[src/rtl/cpu_sequencer_pkg.sv]
// Shared widths, instruction field slices and FSM state encoding for the
// control sequencer that sits in front of the ALU.
package cpu_sequencer_pkg;

  localparam int DATA_WIDTH   = 8;
  localparam int BUS_WIDTH    = 4;
  localparam int OPCODE_WIDTH = 6;
  localparam int PC_WIDTH     = 8;
  localparam int INSTR_WIDTH  = OPCODE_WIDTH + 2 * BUS_WIDTH;

  // Instruction word layout: {opcode, addr1, addr2}
  localparam int OPCODE_MSB = INSTR_WIDTH - 1;
  localparam int OPCODE_LSB = 2 * BUS_WIDTH;
  localparam int ADDR1_MSB  = 2 * BUS_WIDTH - 1;
  localparam int ADDR1_LSB  = BUS_WIDTH;
  localparam int ADDR2_MSB  = BUS_WIDTH - 1;
  localparam int ADDR2_LSB  = 0;

  localparam logic [OPCODE_WIDTH-1:0] FINISH_OPCODE = '1;

  typedef enum logic [2:0] {
    SIDLE,
    SFETCH,
    SREAD,
    SCALC,
    SWRITE,
    SHALT
  } state_t;

endpackage

[src/rtl/cpu_sequencer.sv]
// Fetch / read / calc / write sequencer driving the ALU and register file.
// Strobes are registered and set on the edge that enters their state.
module cpu_sequencer
  import cpu_sequencer_pkg::*;
(
  input  logic                    clk,
  input  logic                    rstn,
  input  logic                    start,
  output logic                    imem_req,
  output logic [PC_WIDTH-1:0]     imem_addr,
  input  logic                    imem_ack,
  input  logic [INSTR_WIDTH-1:0]  imem_data,
  output logic [BUS_WIDTH-1:0]    rf_raddr1,
  output logic [BUS_WIDTH-1:0]    rf_raddr2,
  input  logic [DATA_WIDTH-1:0]   rf_rdata1,
  input  logic [DATA_WIDTH-1:0]   rf_rdata2,
  output logic                    rf_we,
  output logic [BUS_WIDTH-1:0]    rf_waddr,
  output logic [DATA_WIDTH-1:0]   rf_wdata,
  output logic                    alu_en,
  output logic [OPCODE_WIDTH-1:0] alu_opcode,
  output logic [BUS_WIDTH-1:0]    alu_addr1,
  output logic [BUS_WIDTH-1:0]    alu_addr2,
  output logic [DATA_WIDTH-1:0]   alu_value1,
  output logic [DATA_WIDTH-1:0]   alu_value2,
  input  logic [DATA_WIDTH-1:0]   alu_result,
  input  logic                    alu_err,
  input  logic                    alu_finish,
  output logic                    halted,
  output logic                    err_flag,
  output logic [PC_WIDTH-1:0]     pc
);

  state_t                  r_state;
  logic [PC_WIDTH-1:0]     r_pc;
  logic [INSTR_WIDTH-1:0]  r_ir;
  logic [DATA_WIDTH-1:0]   r_value1;
  logic [DATA_WIDTH-1:0]   r_value2;
  logic                    r_imemReq;
  logic                    r_aluEn;
  logic                    r_rfWe;
  logic                    r_halted;
  logic                    r_err;

  logic [OPCODE_WIDTH-1:0] w_opcode;
  logic [BUS_WIDTH-1:0]    w_addr1;
  logic [BUS_WIDTH-1:0]    w_addr2;
  logic                    w_finish;

  assign w_opcode = r_ir[OPCODE_MSB:OPCODE_LSB];
  assign w_addr1  = r_ir[ADDR1_MSB:ADDR1_LSB];
  assign w_addr2  = r_ir[ADDR2_MSB:ADDR2_LSB];
  // Halt on the finish opcode even if the ALU does not flag it itself
  assign w_finish = alu_finish || (w_opcode == FINISH_OPCODE);

  // Single-cycle strobes default low and are re-armed only on state entry
  always_ff @(posedge clk or negedge rstn) begin
    if (!rstn) begin
      r_state   <= SIDLE;
      r_pc      <= '0;
      r_ir      <= '0;
      r_value1  <= '0;
      r_value2  <= '0;
      r_imemReq <= 1'b0;
      r_aluEn   <= 1'b0;
      r_rfWe    <= 1'b0;
      r_halted  <= 1'b0;
      r_err     <= 1'b0;
    end else begin
      r_imemReq <= 1'b0;
      r_aluEn   <= 1'b0;
      r_rfWe    <= 1'b0;
      case (r_state)
        SIDLE: begin
          if (start) begin
            r_pc      <= '0;
            r_imemReq <= 1'b1;
            r_state   <= SFETCH;
          end
        end
        SFETCH: begin
          if (imem_ack) begin
            r_ir    <= imem_data;
            r_state <= SREAD;
          end else begin
            r_imemReq <= 1'b1;
          end
        end
        SREAD: begin
          r_value1 <= rf_rdata1;
          r_value2 <= rf_rdata2;
          r_aluEn  <= 1'b1;
          r_state  <= SCALC;
        end
        SCALC: begin
          if (w_finish) begin
            r_halted <= 1'b1;
            r_state  <= SHALT;
          end else if (alu_err) begin
            r_halted <= 1'b1;
            r_err    <= 1'b1;
            r_state  <= SHALT;
          end else begin
            r_rfWe  <= 1'b1;
            r_state <= SWRITE;
          end
        end
        SWRITE: begin
          r_pc      <= r_pc + PC_WIDTH'(1);
          r_imemReq <= 1'b1;
          r_state   <= SFETCH;
        end
        SHALT: begin
          if (start) begin
            r_halted  <= 1'b0;
            r_err     <= 1'b0;
            r_pc      <= '0;
            r_imemReq <= 1'b1;
            r_state   <= SFETCH;
          end
        end
        default: r_state <= SIDLE;
      endcase
    end
  end

  assign imem_req   = r_imemReq;
  assign imem_addr  = r_pc;
  assign rf_raddr1  = w_addr1;
  assign rf_raddr2  = w_addr2;
  assign rf_we      = r_rfWe;
  assign rf_waddr   = w_addr1;
  assign rf_wdata   = r_rfWe ? alu_result : '0;
  assign alu_en     = r_aluEn;
  assign alu_opcode = w_opcode;
  assign alu_addr1  = w_addr1;
  assign alu_addr2  = w_addr2;
  assign alu_value1 = r_value1;
  assign alu_value2 = r_value2;
  assign halted     = r_halted;
  assign err_flag   = r_err;
  assign pc         = r_pc;

endmodule

[config.mk]
export PLATFORM = asap7
export DESIGN_NAME = cpu_sequencer
export DESIGN_NICKNAME = d
export VERILOG_FILES = /design/src/rtl/cpu_sequencer_pkg.sv /design/src/rtl/cpu_sequencer.sv
export SDC_FILE = /design/constraint.sdc
export NUM_CORES = 1
export LEC_CHECK = 0
export BUFFER_PORTS_ARGS = -buffer_cell BUFx2_ASAP7_75t_R
export CELL_PAD_IN_SITES_DETAIL_PLACEMENT = 1
export CELL_PAD_IN_SITES_GLOBAL_PLACEMENT = 2
export CORE_ASPECT_RATIO = 1.25
export CORE_MARGIN = 2
export CORE_UTILIZATION = 32
export CORNER = TC
export CTS_BUF_LIST = BUFx4_ASAP7_75t_R BUFx8_ASAP7_75t_R BUFx16f_ASAP7_75t_R
export DETAILED_ROUTE_END_ITERATION = 16
export HOLD_SLACK_MARGIN = 15.0
export PLACE_DENSITY_LB_ADDON = 0.1
export SYNTH_ARGS = -nofsm -noshare
export SYNTH_HDL_FRONTEND = slang
export SYNTH_SLANG_ARGS = --single-unit
[constraint.sdc]
# times in ps, capacitances in fF
create_clock -name clk -period 360 [get_ports clk]
set_input_delay 18 -clock clk [delete_from_list [all_inputs] [get_ports clk]]
set_output_delay 18 -clock clk [all_outputs]
set_load 1 [all_outputs]
# Yosys cells after proc, flatten, opt, wreduce, memory -nomap -nowiden
# Cells that the tools add are included.
[totals] regBits=46 inputBits=44 output_inout_bits=71 word_cells=54
[classes] n_addsub=1 n_eq_ne=12 mux=21 reduce_logical=10
[ops] cell="$mux W8" n=2
[ops] cell="$pmux W8 S2" n=1
[ops] cell="$pmux W3 S5" n=1
[ops] cell="$mux W1" n=12
[ops] cell="$add A8 B1 Y8 const B" n=1
[ops] cell="$ne A2 B2 Y1 const B" n=4
[ops] cell="$eq A3 B2 Y1 const B" n=2
[ops] cell="$eq A3 B3 Y1 const B" n=2
[ops] cell="$eq A6 B6 Y1 const B" n=1
[ops] cell="$mux W3" n=2
[ops] cell="$reduce_and A2 Y1" n=3
[ops] cell="$pmux W1 S2" n=2
[ops] cell="$reduce_and A4 Y1" n=1
[ops] cell="$reduce_bool A2 Y1" n=2
[ops] cell="$eq A3 B1 Y1 const B" n=1
[ops] cell="$logic_not A3 Y1" n=1
[ops] cell="$ne A3 B3 Y1 const B" n=1
[ops] cell="$pmux W1 S3" n=1
[ops] cell="$reduce_and A3 Y1" n=1
[ops] cell="$ne A2 B1 Y1 const B" n=1
[ops] cell="$reduce_or A2 Y1" n=1
[ops] cell="$logic_or A1 B1 Y1" n=1

# Longest topological paths before layout
# Gate-level depths: netlist of run 1.
[logic_depth] ltp_word=4 ltp_mapped=7 depth_no_buf=4

# Worst setup path after synthesis of run 1
# No wires, ideal clock.
[synth_path] path_type="reg-to-reg" from="register r_pc[0] (netlist: imem_addr[0])" to="register r_pc[4] (netlist: imem_addr[4])" setup_time_ps=18.9 arrival_ps=205.3 required_time_ps=341.1 path_slack_ps=135.8 stages_incl_launch_ff=5 n_path_buf=0 period_less_slack_ps=224.2 path_cell_list="DFFASRHQNx1 OR4x2 OR4x2 NAND2x1 OA21x2"
[synth_between] elab_chain_cells=2
[synth_rtl] item="from (decl)" line="cpu_sequencer.sv:35" source="logic [PC_WIDTH-1:0] r_pc;"
[synth_rtl] item="from (signal assigned)" line="cpu_sequencer.sv:109" source="r_pc <= r_pc + PC_WIDTH'(1);"
[synth_rtl] item="$add A8 B1 Y8" line="cpu_sequencer.sv:109"
[synth_rtl] item="$pmux W8 S2" line="cpu_sequencer.sv:73" source="case (r_state)"
# No other way between the ends.
# A chain may end at the register's enable or synchronous reset.

# Final worst setup path of run 1
[layout_path] from="register r_state[1]" to="register r_value1[2] (netlist: alu_value1[2])"
[layout_between] elab_chain_cells=1
[layout_rtl] item="from (decl)" line="cpu_sequencer.sv:34" source="state_t r_state;"
[layout_rtl] item="from (signal assigned)" line="cpu_sequencer.sv:59" source="r_state <= SIDLE;"
[layout_rtl] item="from (signal assigned)" line="cpu_sequencer.sv:78" source="r_state <= SFETCH;"
[layout_rtl] item="from (signal assigned)" line="cpu_sequencer.sv:84" source="r_state <= SREAD;"
[layout_rtl] item="$eq A3 B2 Y1" line="cpu_sequencer.sv:73"
[layout_rtl] item="to (signal assigned)" line="cpu_sequencer.sv:90" source="r_value1 <= rf_rdata1;"
[layout_rtl] item="to (decl)" line="cpu_sequencer.sv:37" source="logic [DATA_WIDTH-1:0] r_value1;"
# No other way between the ends.

==> out/results.ini, run 1 <==
[cts]
cts_resized = 0
clockBufferDepth = 2
cts_made_buffers = 5
insertion_delay_ps = 58
cts_tree = done
clk_pin_slew_ps = 27
root_buffer = BUFx4
cts_setup_buffers = 0
htreeDepth = 2
cts.hold.buffers_added = 86
cts_sinks = 46

[placement]
port_buffers = 114
place_area_um2 = 44.4
hpwl_um = 699
placed_cells = 467
gp_congestion = 0.537

[power_and_ir_drop]
comb_power_share_pct = 50.0
power_frac_seq_pct = 37.5
p_sw_uw = 248
p_int_uw = 444
powerDensity_nw_per_um2 = 13400
swShare_pct = 35.9
p_leak_uw = 0.0378
vdd_drop_max_uv = 4820
pwr-share-clk_pct = 12.5

[synth]
synth_cell_types = 28
synth.top_cell.area_share_pct = 51.0
ys_async_sr_fraction_pct = 100
ys.flop_type = DFFASRHQNx1
syn_area_per_cell_um2 = 0.135
synth_area_um2 = 34.2
syn_inst = 253
synth.largest_area_cell = DFFASRHQNx1
ys_seq_elements = 46
synth_seq_area_share_pct = 51.0
ys_warn_count = 1
synth_area_leaders = DFFASRHQNx1 (51%), AO21x1 (8.7%), AND2x2 (7.2%)

[flow_run]
drv_cap = 0

[worst_setup_path]
worstSetupPathType = reg -> reg
end_kind = register
crit_path_start_kind = register
cp_max_fo = 32
required_ps = 415
path_delay_family = flip-flops
cp_slowest_cell = DFFASRHQNx1
path_buf_inv = 3
worstPathArrival_ps = 345
crit_chain = INVx5 > AND3x1 > BUFx3 > NOR2x1 > AO21x1 > BUFx2
cp_slowest_stage_delay_ps = 98

[cells_and_area]
drive_gt1_share_pct = 53.3
finalNetCount = 521
fin_cells = 562
ff_latch_area_um2 = 17.4
multi_input_area_um2 = 11.9
diodes = 0
area_growth_pct = 51.0
final_cell_area_um2 = 51.6
fillCellCount = 826

[floorplan]
die_area_um2 = 206
ios = 115
fp-row-count = 42
start_util_pct = 32.8
core_area_um2 = 104
dieHeight_um = 15.6
die_w_um = 13.2

[global_routing]
grt_pass1_wl_mm = 1.53
grt_pass1_vias = 3080
grt_max_degree = 45
grt-ovfl-total = 0
grtUsageTotal_pct = 5.70

[timing]
hold_viol_final = 0
fin_crit_sh_pct = 80.5
setup_viol = 0
drv_slew = 0
skew_ps = 3.39
grt_setup_unrepaired = false
clock.fmax_mhz = 3450
setup_tns_ps = 0
worst_slew_pin_slew_ps = 194
period_needed_ps = 290
max_slew_margin_pct = 39.2

[detailed_routing]
drtIter0Drc = 34
drtAntennaViolNets = 0
via_per_inst = 5.23
wirelength_um = 971
drc = 0
drtPass1Iterations = 4
num_vias = 2942
wire_per_inst_um = 1.73

[worst_hold_path]
hp-class = in -> reg

[run_status]
status = completed

==> synthesized netlist by cell type, types with 2 or more instances <==
cell	number
AO32x1	3
BUFx6f	4
NOR2x1	20
OR4x1	2
AND5x1	2
OR4x2	2
AO21x1	34
BUFx3	4
NAND2x1	5
OR2x2	2
OR3x1	6
OA211x2	2
AND3x1	7
AO221x1	2
AND2x2	28
INVx1	47
DFFASRHQNx1	46
OA21x2	7
BUFx2	21
==> metal layers <==
metal	routed length [um]	global-route usage, %
M7	0	0
M6	0	0
M5	77	2.84
M4	113	3.55
M3	464	11.5
M2	315	10.1
==> final timing paths <==
path                               from            end  slack [ps]  depth (start not counted)
max                          r_state[1]  alu_value1[2]          70                          6
max reg2reg                  r_state[1]  alu_value1[2]          70                          6
min reg2reg                    err_flag       err_flag          68                          2
min                        rf_rdata2[1]  alu_value2[1]          19                          4
max in group asynchronous          rstn  alu_value1[6]         245                          4
min in group asynchronous          rstn  alu_value2[0]          27                          3
==> layout make-up <==
cell class / count / share of cell area (%)
Tap cell: 84 / 4.75
Multi-Input combinational cell: 128 / 23.2
Timing Repair Buffer: 202 / 28.6
Clock buffer: 6 / 1.33
Sequential cell: 46 / 33.8
Clock inverter: 2 / 0.283
Inverter: 48 / 4.18
Tie cell: 46 / 3.90
==> power by group through the flow <==
stage | logic (uW) | clock network, uW | registers [uW]
global placement | 306 | 0 | 263
finish | 346 | 86.6 | 260
floorplan | 236 | 0 | 250
global route | 372 | 92.6 | 264
CTS | 350 | 89.5 | 260
detailed placement | 308 | 0 | 264
==> state kept, by name, indices dropped and copies added, names as in the netlist, 3 cells and up <==
register / flops
r_ir: 14
alu_value1: 8
imem_addr: 8
alu_value2: 8
r_state: 3
==> logic make-up after synthesis <==
kind of cell | synth area share, %
other | 0.128
adders and majority gates | 0.384
and+or+nand+nor | 20.0
DFF | 51.0
buffers and inverters | 13.9
AOI/OAI and AO/OA | 14.6
==> per-stage QoR <==
stage          total power, uW  worst slack [ps]  utilization (%)  hold WS [ps]
6_report                   692              70.2             49.5          19.3
3_3_place_gp               569              86.2             42.6          42.9
2_1_floorplan              485               136                -         -3.16
3_5_place_dp               573              84.6             42.6          43.1
5_1_grt                    728              58.9             49.5          18.2
4_1_cts                    700              79.1             49.5          16.8
==> placed cells by master (no fill, tap or decap), types with 3 or more instances in the layout <==
master	netlist	layout
NOR2x1	20	20
INVx1	47	47
DFFASRHQNx1	46	46
BUFx2	21	201
AND2x2	28	28
AO32x1	3	3
AO21x1	34	34
NAND2x1	5	5
TIEHIx1	1	46
AND3x1	7	7
BUFx4	0	5
OR3x1	6	6
OA21x2	7	7
==> worst reg2reg max path: cells and delay by family (launching register included) <==
| family | cells | stage delay, ps |
|---|---|---|
| flops | 1 | 98 |
| buf+inv | 3 | 94 |
| simple gates | 2 | 69 |
| compound gates | 1 | 27 |
No activity file was read; power rests on OpenSTA's default activity.
==> inputs of run 2 (changes only) <==
--- a/config.mk
+++ b/config.mk
@@ -10,7 +10,7 @@
 export CELL_PAD_IN_SITES_GLOBAL_PLACEMENT = 2
 export CORE_ASPECT_RATIO = 1.25
 export CORE_MARGIN = 2
-export CORE_UTILIZATION = 32
+export CORE_UTILIZATION = 30
 export CORNER = TC
 export CTS_BUF_LIST = BUFx4_ASAP7_75t_R BUFx8_ASAP7_75t_R BUFx16f_ASAP7_75t_R
 export DETAILED_ROUTE_END_ITERATION = 16
==> constraint.sdc (replaced) <==
# times in ps, capacitances in fF
create_clock -name clk -period 275 [get_ports clk]
set_input_delay 13.75 -clock clk [delete_from_list [all_inputs] [get_ports clk]]
set_output_delay 13.75 -clock clk [all_outputs]
set_load 1 [all_outputs]
==> run 2 against run 1 <==
Total power rose by 33%. Sequential power rose by 28%. Largest power group unchanged. Cell count rose by 1.8%. Largest cell class unchanged. Maximum frequency rose by 13%. Worst hold slack improved by 0.50 ps. Sequential share of layout area fell by 0.46 points. First-iteration DRC count rose to 2.8 times the previous value. Via count rose by 1.4%. Critical path type unchanged. Highest routed layer unchanged. Register-to-register slack got worse by 53 ps. Critical endpoint unchanged. Final area rose by 1.4%.
==> out/results.ini, run 2 (synthesis gave the netlist of run 1 again) <==
[worst_setup_path]
startpoint = r_state[1]
cp_slowest_stage_delay_ps = 96
path_buf_inv = 3
required_ps = 331
r2r_end = alu_value1[2]
path_delay_family = flip-flops
path_depth = 6
cp_slowest_cell = DFFASRHQNx1
worstSetupPathType = reg -> reg
crit_chain = INVx5 > AND3x1 > BUFx6f > NOR2x1 > AO21x1 > BUFx2
r2r_start = r_state[1]
end_kind = register
endpoint = alu_value1[2]
crit_path_start_kind = register
cp_max_fo = 32
r2r_setup_slack_ps = 17
worstPathArrival_ps = 314
worstRegToRegCells = 6

[worst_hold_path]
hp-class = in -> reg

[cells_and_area]
multi_input_area_um2 = 11.9
top_register = r_ir
fillCellCount = 852
largest_register_ffs = 14
most-common-layout-cells = BUFx2 (204), INVx1 (47), DFFASRHQNx1 (46), TIEHIx1 (46), AO21x1 (34)
area_growth_pct = 53.1
ff_latch_area_um2 = 17.4
final_cell_area_um2 = 52.3
utilization_pct = 47.7
final_common_cell = BUFx2
diodes = 0
finalNetCount = 529
drive_gt1_share_pct = 54.1

[detailed_routing]
wirelength_mm = 1.03
wire_per_inst_um = 1.80
via_per_inst = 5.22
drc = 0
drtIter0Drc = 95
num_vias = 2984
drtPass1Iterations = 2
drtAntennaViolNets = 0

[timing]
hold_viol_final = 0
final.setup.worst_slack_ps = 17.5
grt_setup_unrepaired = false
clock.fmax_mhz = 3880
worst_slew_pin_slew_ps = 171
skew_ps = 4.42
max_slew_margin_pct = 46.6
fin_crit_sh_pct = 93.7
setup_tns_ps = 0
period_needed_ps = 258
drv_slew = 0
setup_viol = 0

[power_and_ir_drop]
p_leak_uw = 0.0388
swShare_pct = 36.1
pwr-share-clk_pct = 12.1
power_frac_seq_pct = 36.2
powerDensity_nw_per_um2 = 17600
p_sw_uw = 332
p_int_uw = 589
total_power_uw = 921
vdd_drop_max_uv = 6230
comb_power_share_pct = 51.7

[cts]
clk_pin_slew_ps = 29
cts_sinks = 46
clockBufferDepth = 2
root_buffer = BUFx4
htreeDepth = 2
cts_tree = done
cts_setup_buffers = 0
cts_resized = 0
cts_made_buffers = 5
cts.hold.buffers_added = 90
insertion_delay_ps = 59

[global_routing]
grt-ovfl-total = 0
m3_usage_pct = 11.1
grt_pass1_wl_mm = 1.59
grt.busiest_layer = M2
grtUsageTotal_pct = 5.82
grtUsagem4_pct = 4.20
grtUsagem2_pct = 11.5
grt_max_degree = 36
grt_pass1_vias = 2971

[floorplan]
start_util_pct = 31.1
fp-row-count = 43
die_w_um = 13.5
core_area_um2 = 110
die_area_um2 = 216
dieHeight_um = 15.9
ios = 115

[run_status]
status = completed

[placement]
place_area_um2 = 45.0
dp_slack_ps = 39.6
hpwl_um = 751
port_buffers = 114
gp_congestion = 0.529

[flow_run]
drv_cap = 0

[run 2: layout make-up]
cell class / instances / share of cell area [%]
multi-input combinational: 128 / 22.8
sequential: 46 / 33.4
clock inverter: 2 / 0.307
inverter: 48 / 4.13
tie: 46 / 3.85
clock buffer: 6 / 1.17
timing repair buffer: 210 / 29.6
tap: 86 / 4.80
[run 2: layer usage]
| metal | part of all wire [%] | vias up | routed length (um) |
|---|---|---|---|
| M1 | - | 1195 | - |
| M2 | 37 | 1577 | 377 |
| M3 | 44 | 160 | 458 |
| M4 | 13 | 52 | 136 |
| M5 | 5.7 | 0 | 59 |
| M6 | 0 | 0 | 0 |
| M7 | 0 | - | 0 |
[run 2: how the worst min path moves through the flow]
stage                          endpoint  slack [ps]         start  cells past startpoint
final                           r_ir[9]          20  imem_data[9]                      5
after detailed placement  alu_value1[4]          39  rf_rdata1[4]                      2
after global routing            r_ir[9]          17  imem_data[9]                      5
after global placement    alu_value2[0]          38  rf_rdata2[0]                      2
after floorplan                  alu_en          -7          rstn                      0
after CTS                    r_state[2]          19         start                      5
[run 2: metrics by stage]
stage / cells / hold slack (ps)
floorplan: 298 / -7.41
global placement: 474 / 38.4
detailed placement: 474 / 38.8
CTS: 572 / 18.6
global route: 572 / 17.4
finish: 572 / 19.8
[run 2: worst reg2reg max path, stage by stage (launching register included)]
cell and delay (ps):
DFFASRHQNx1 96, INVx5 26, AND3x1 32, BUFx6f 32
NOR2x1 28, AO21x1 24, BUFx2 19
[run 2: power groups by stage]
| stage | logic [uW] | registers (uW) | clock network, uW |
|---|---|---|---|
| 2_1_floorplan | 309 | 327 | 0 |
| 3_3_place_gp | 420 | 340 | 0 |
| 3_5_place_dp | 423 | 340 | 0 |
| 4_1_cts | 483 | 335 | 115 |
| 5_1_grt | 509 | 339 | 120 |
| 6_report | 476 | 334 | 111 |
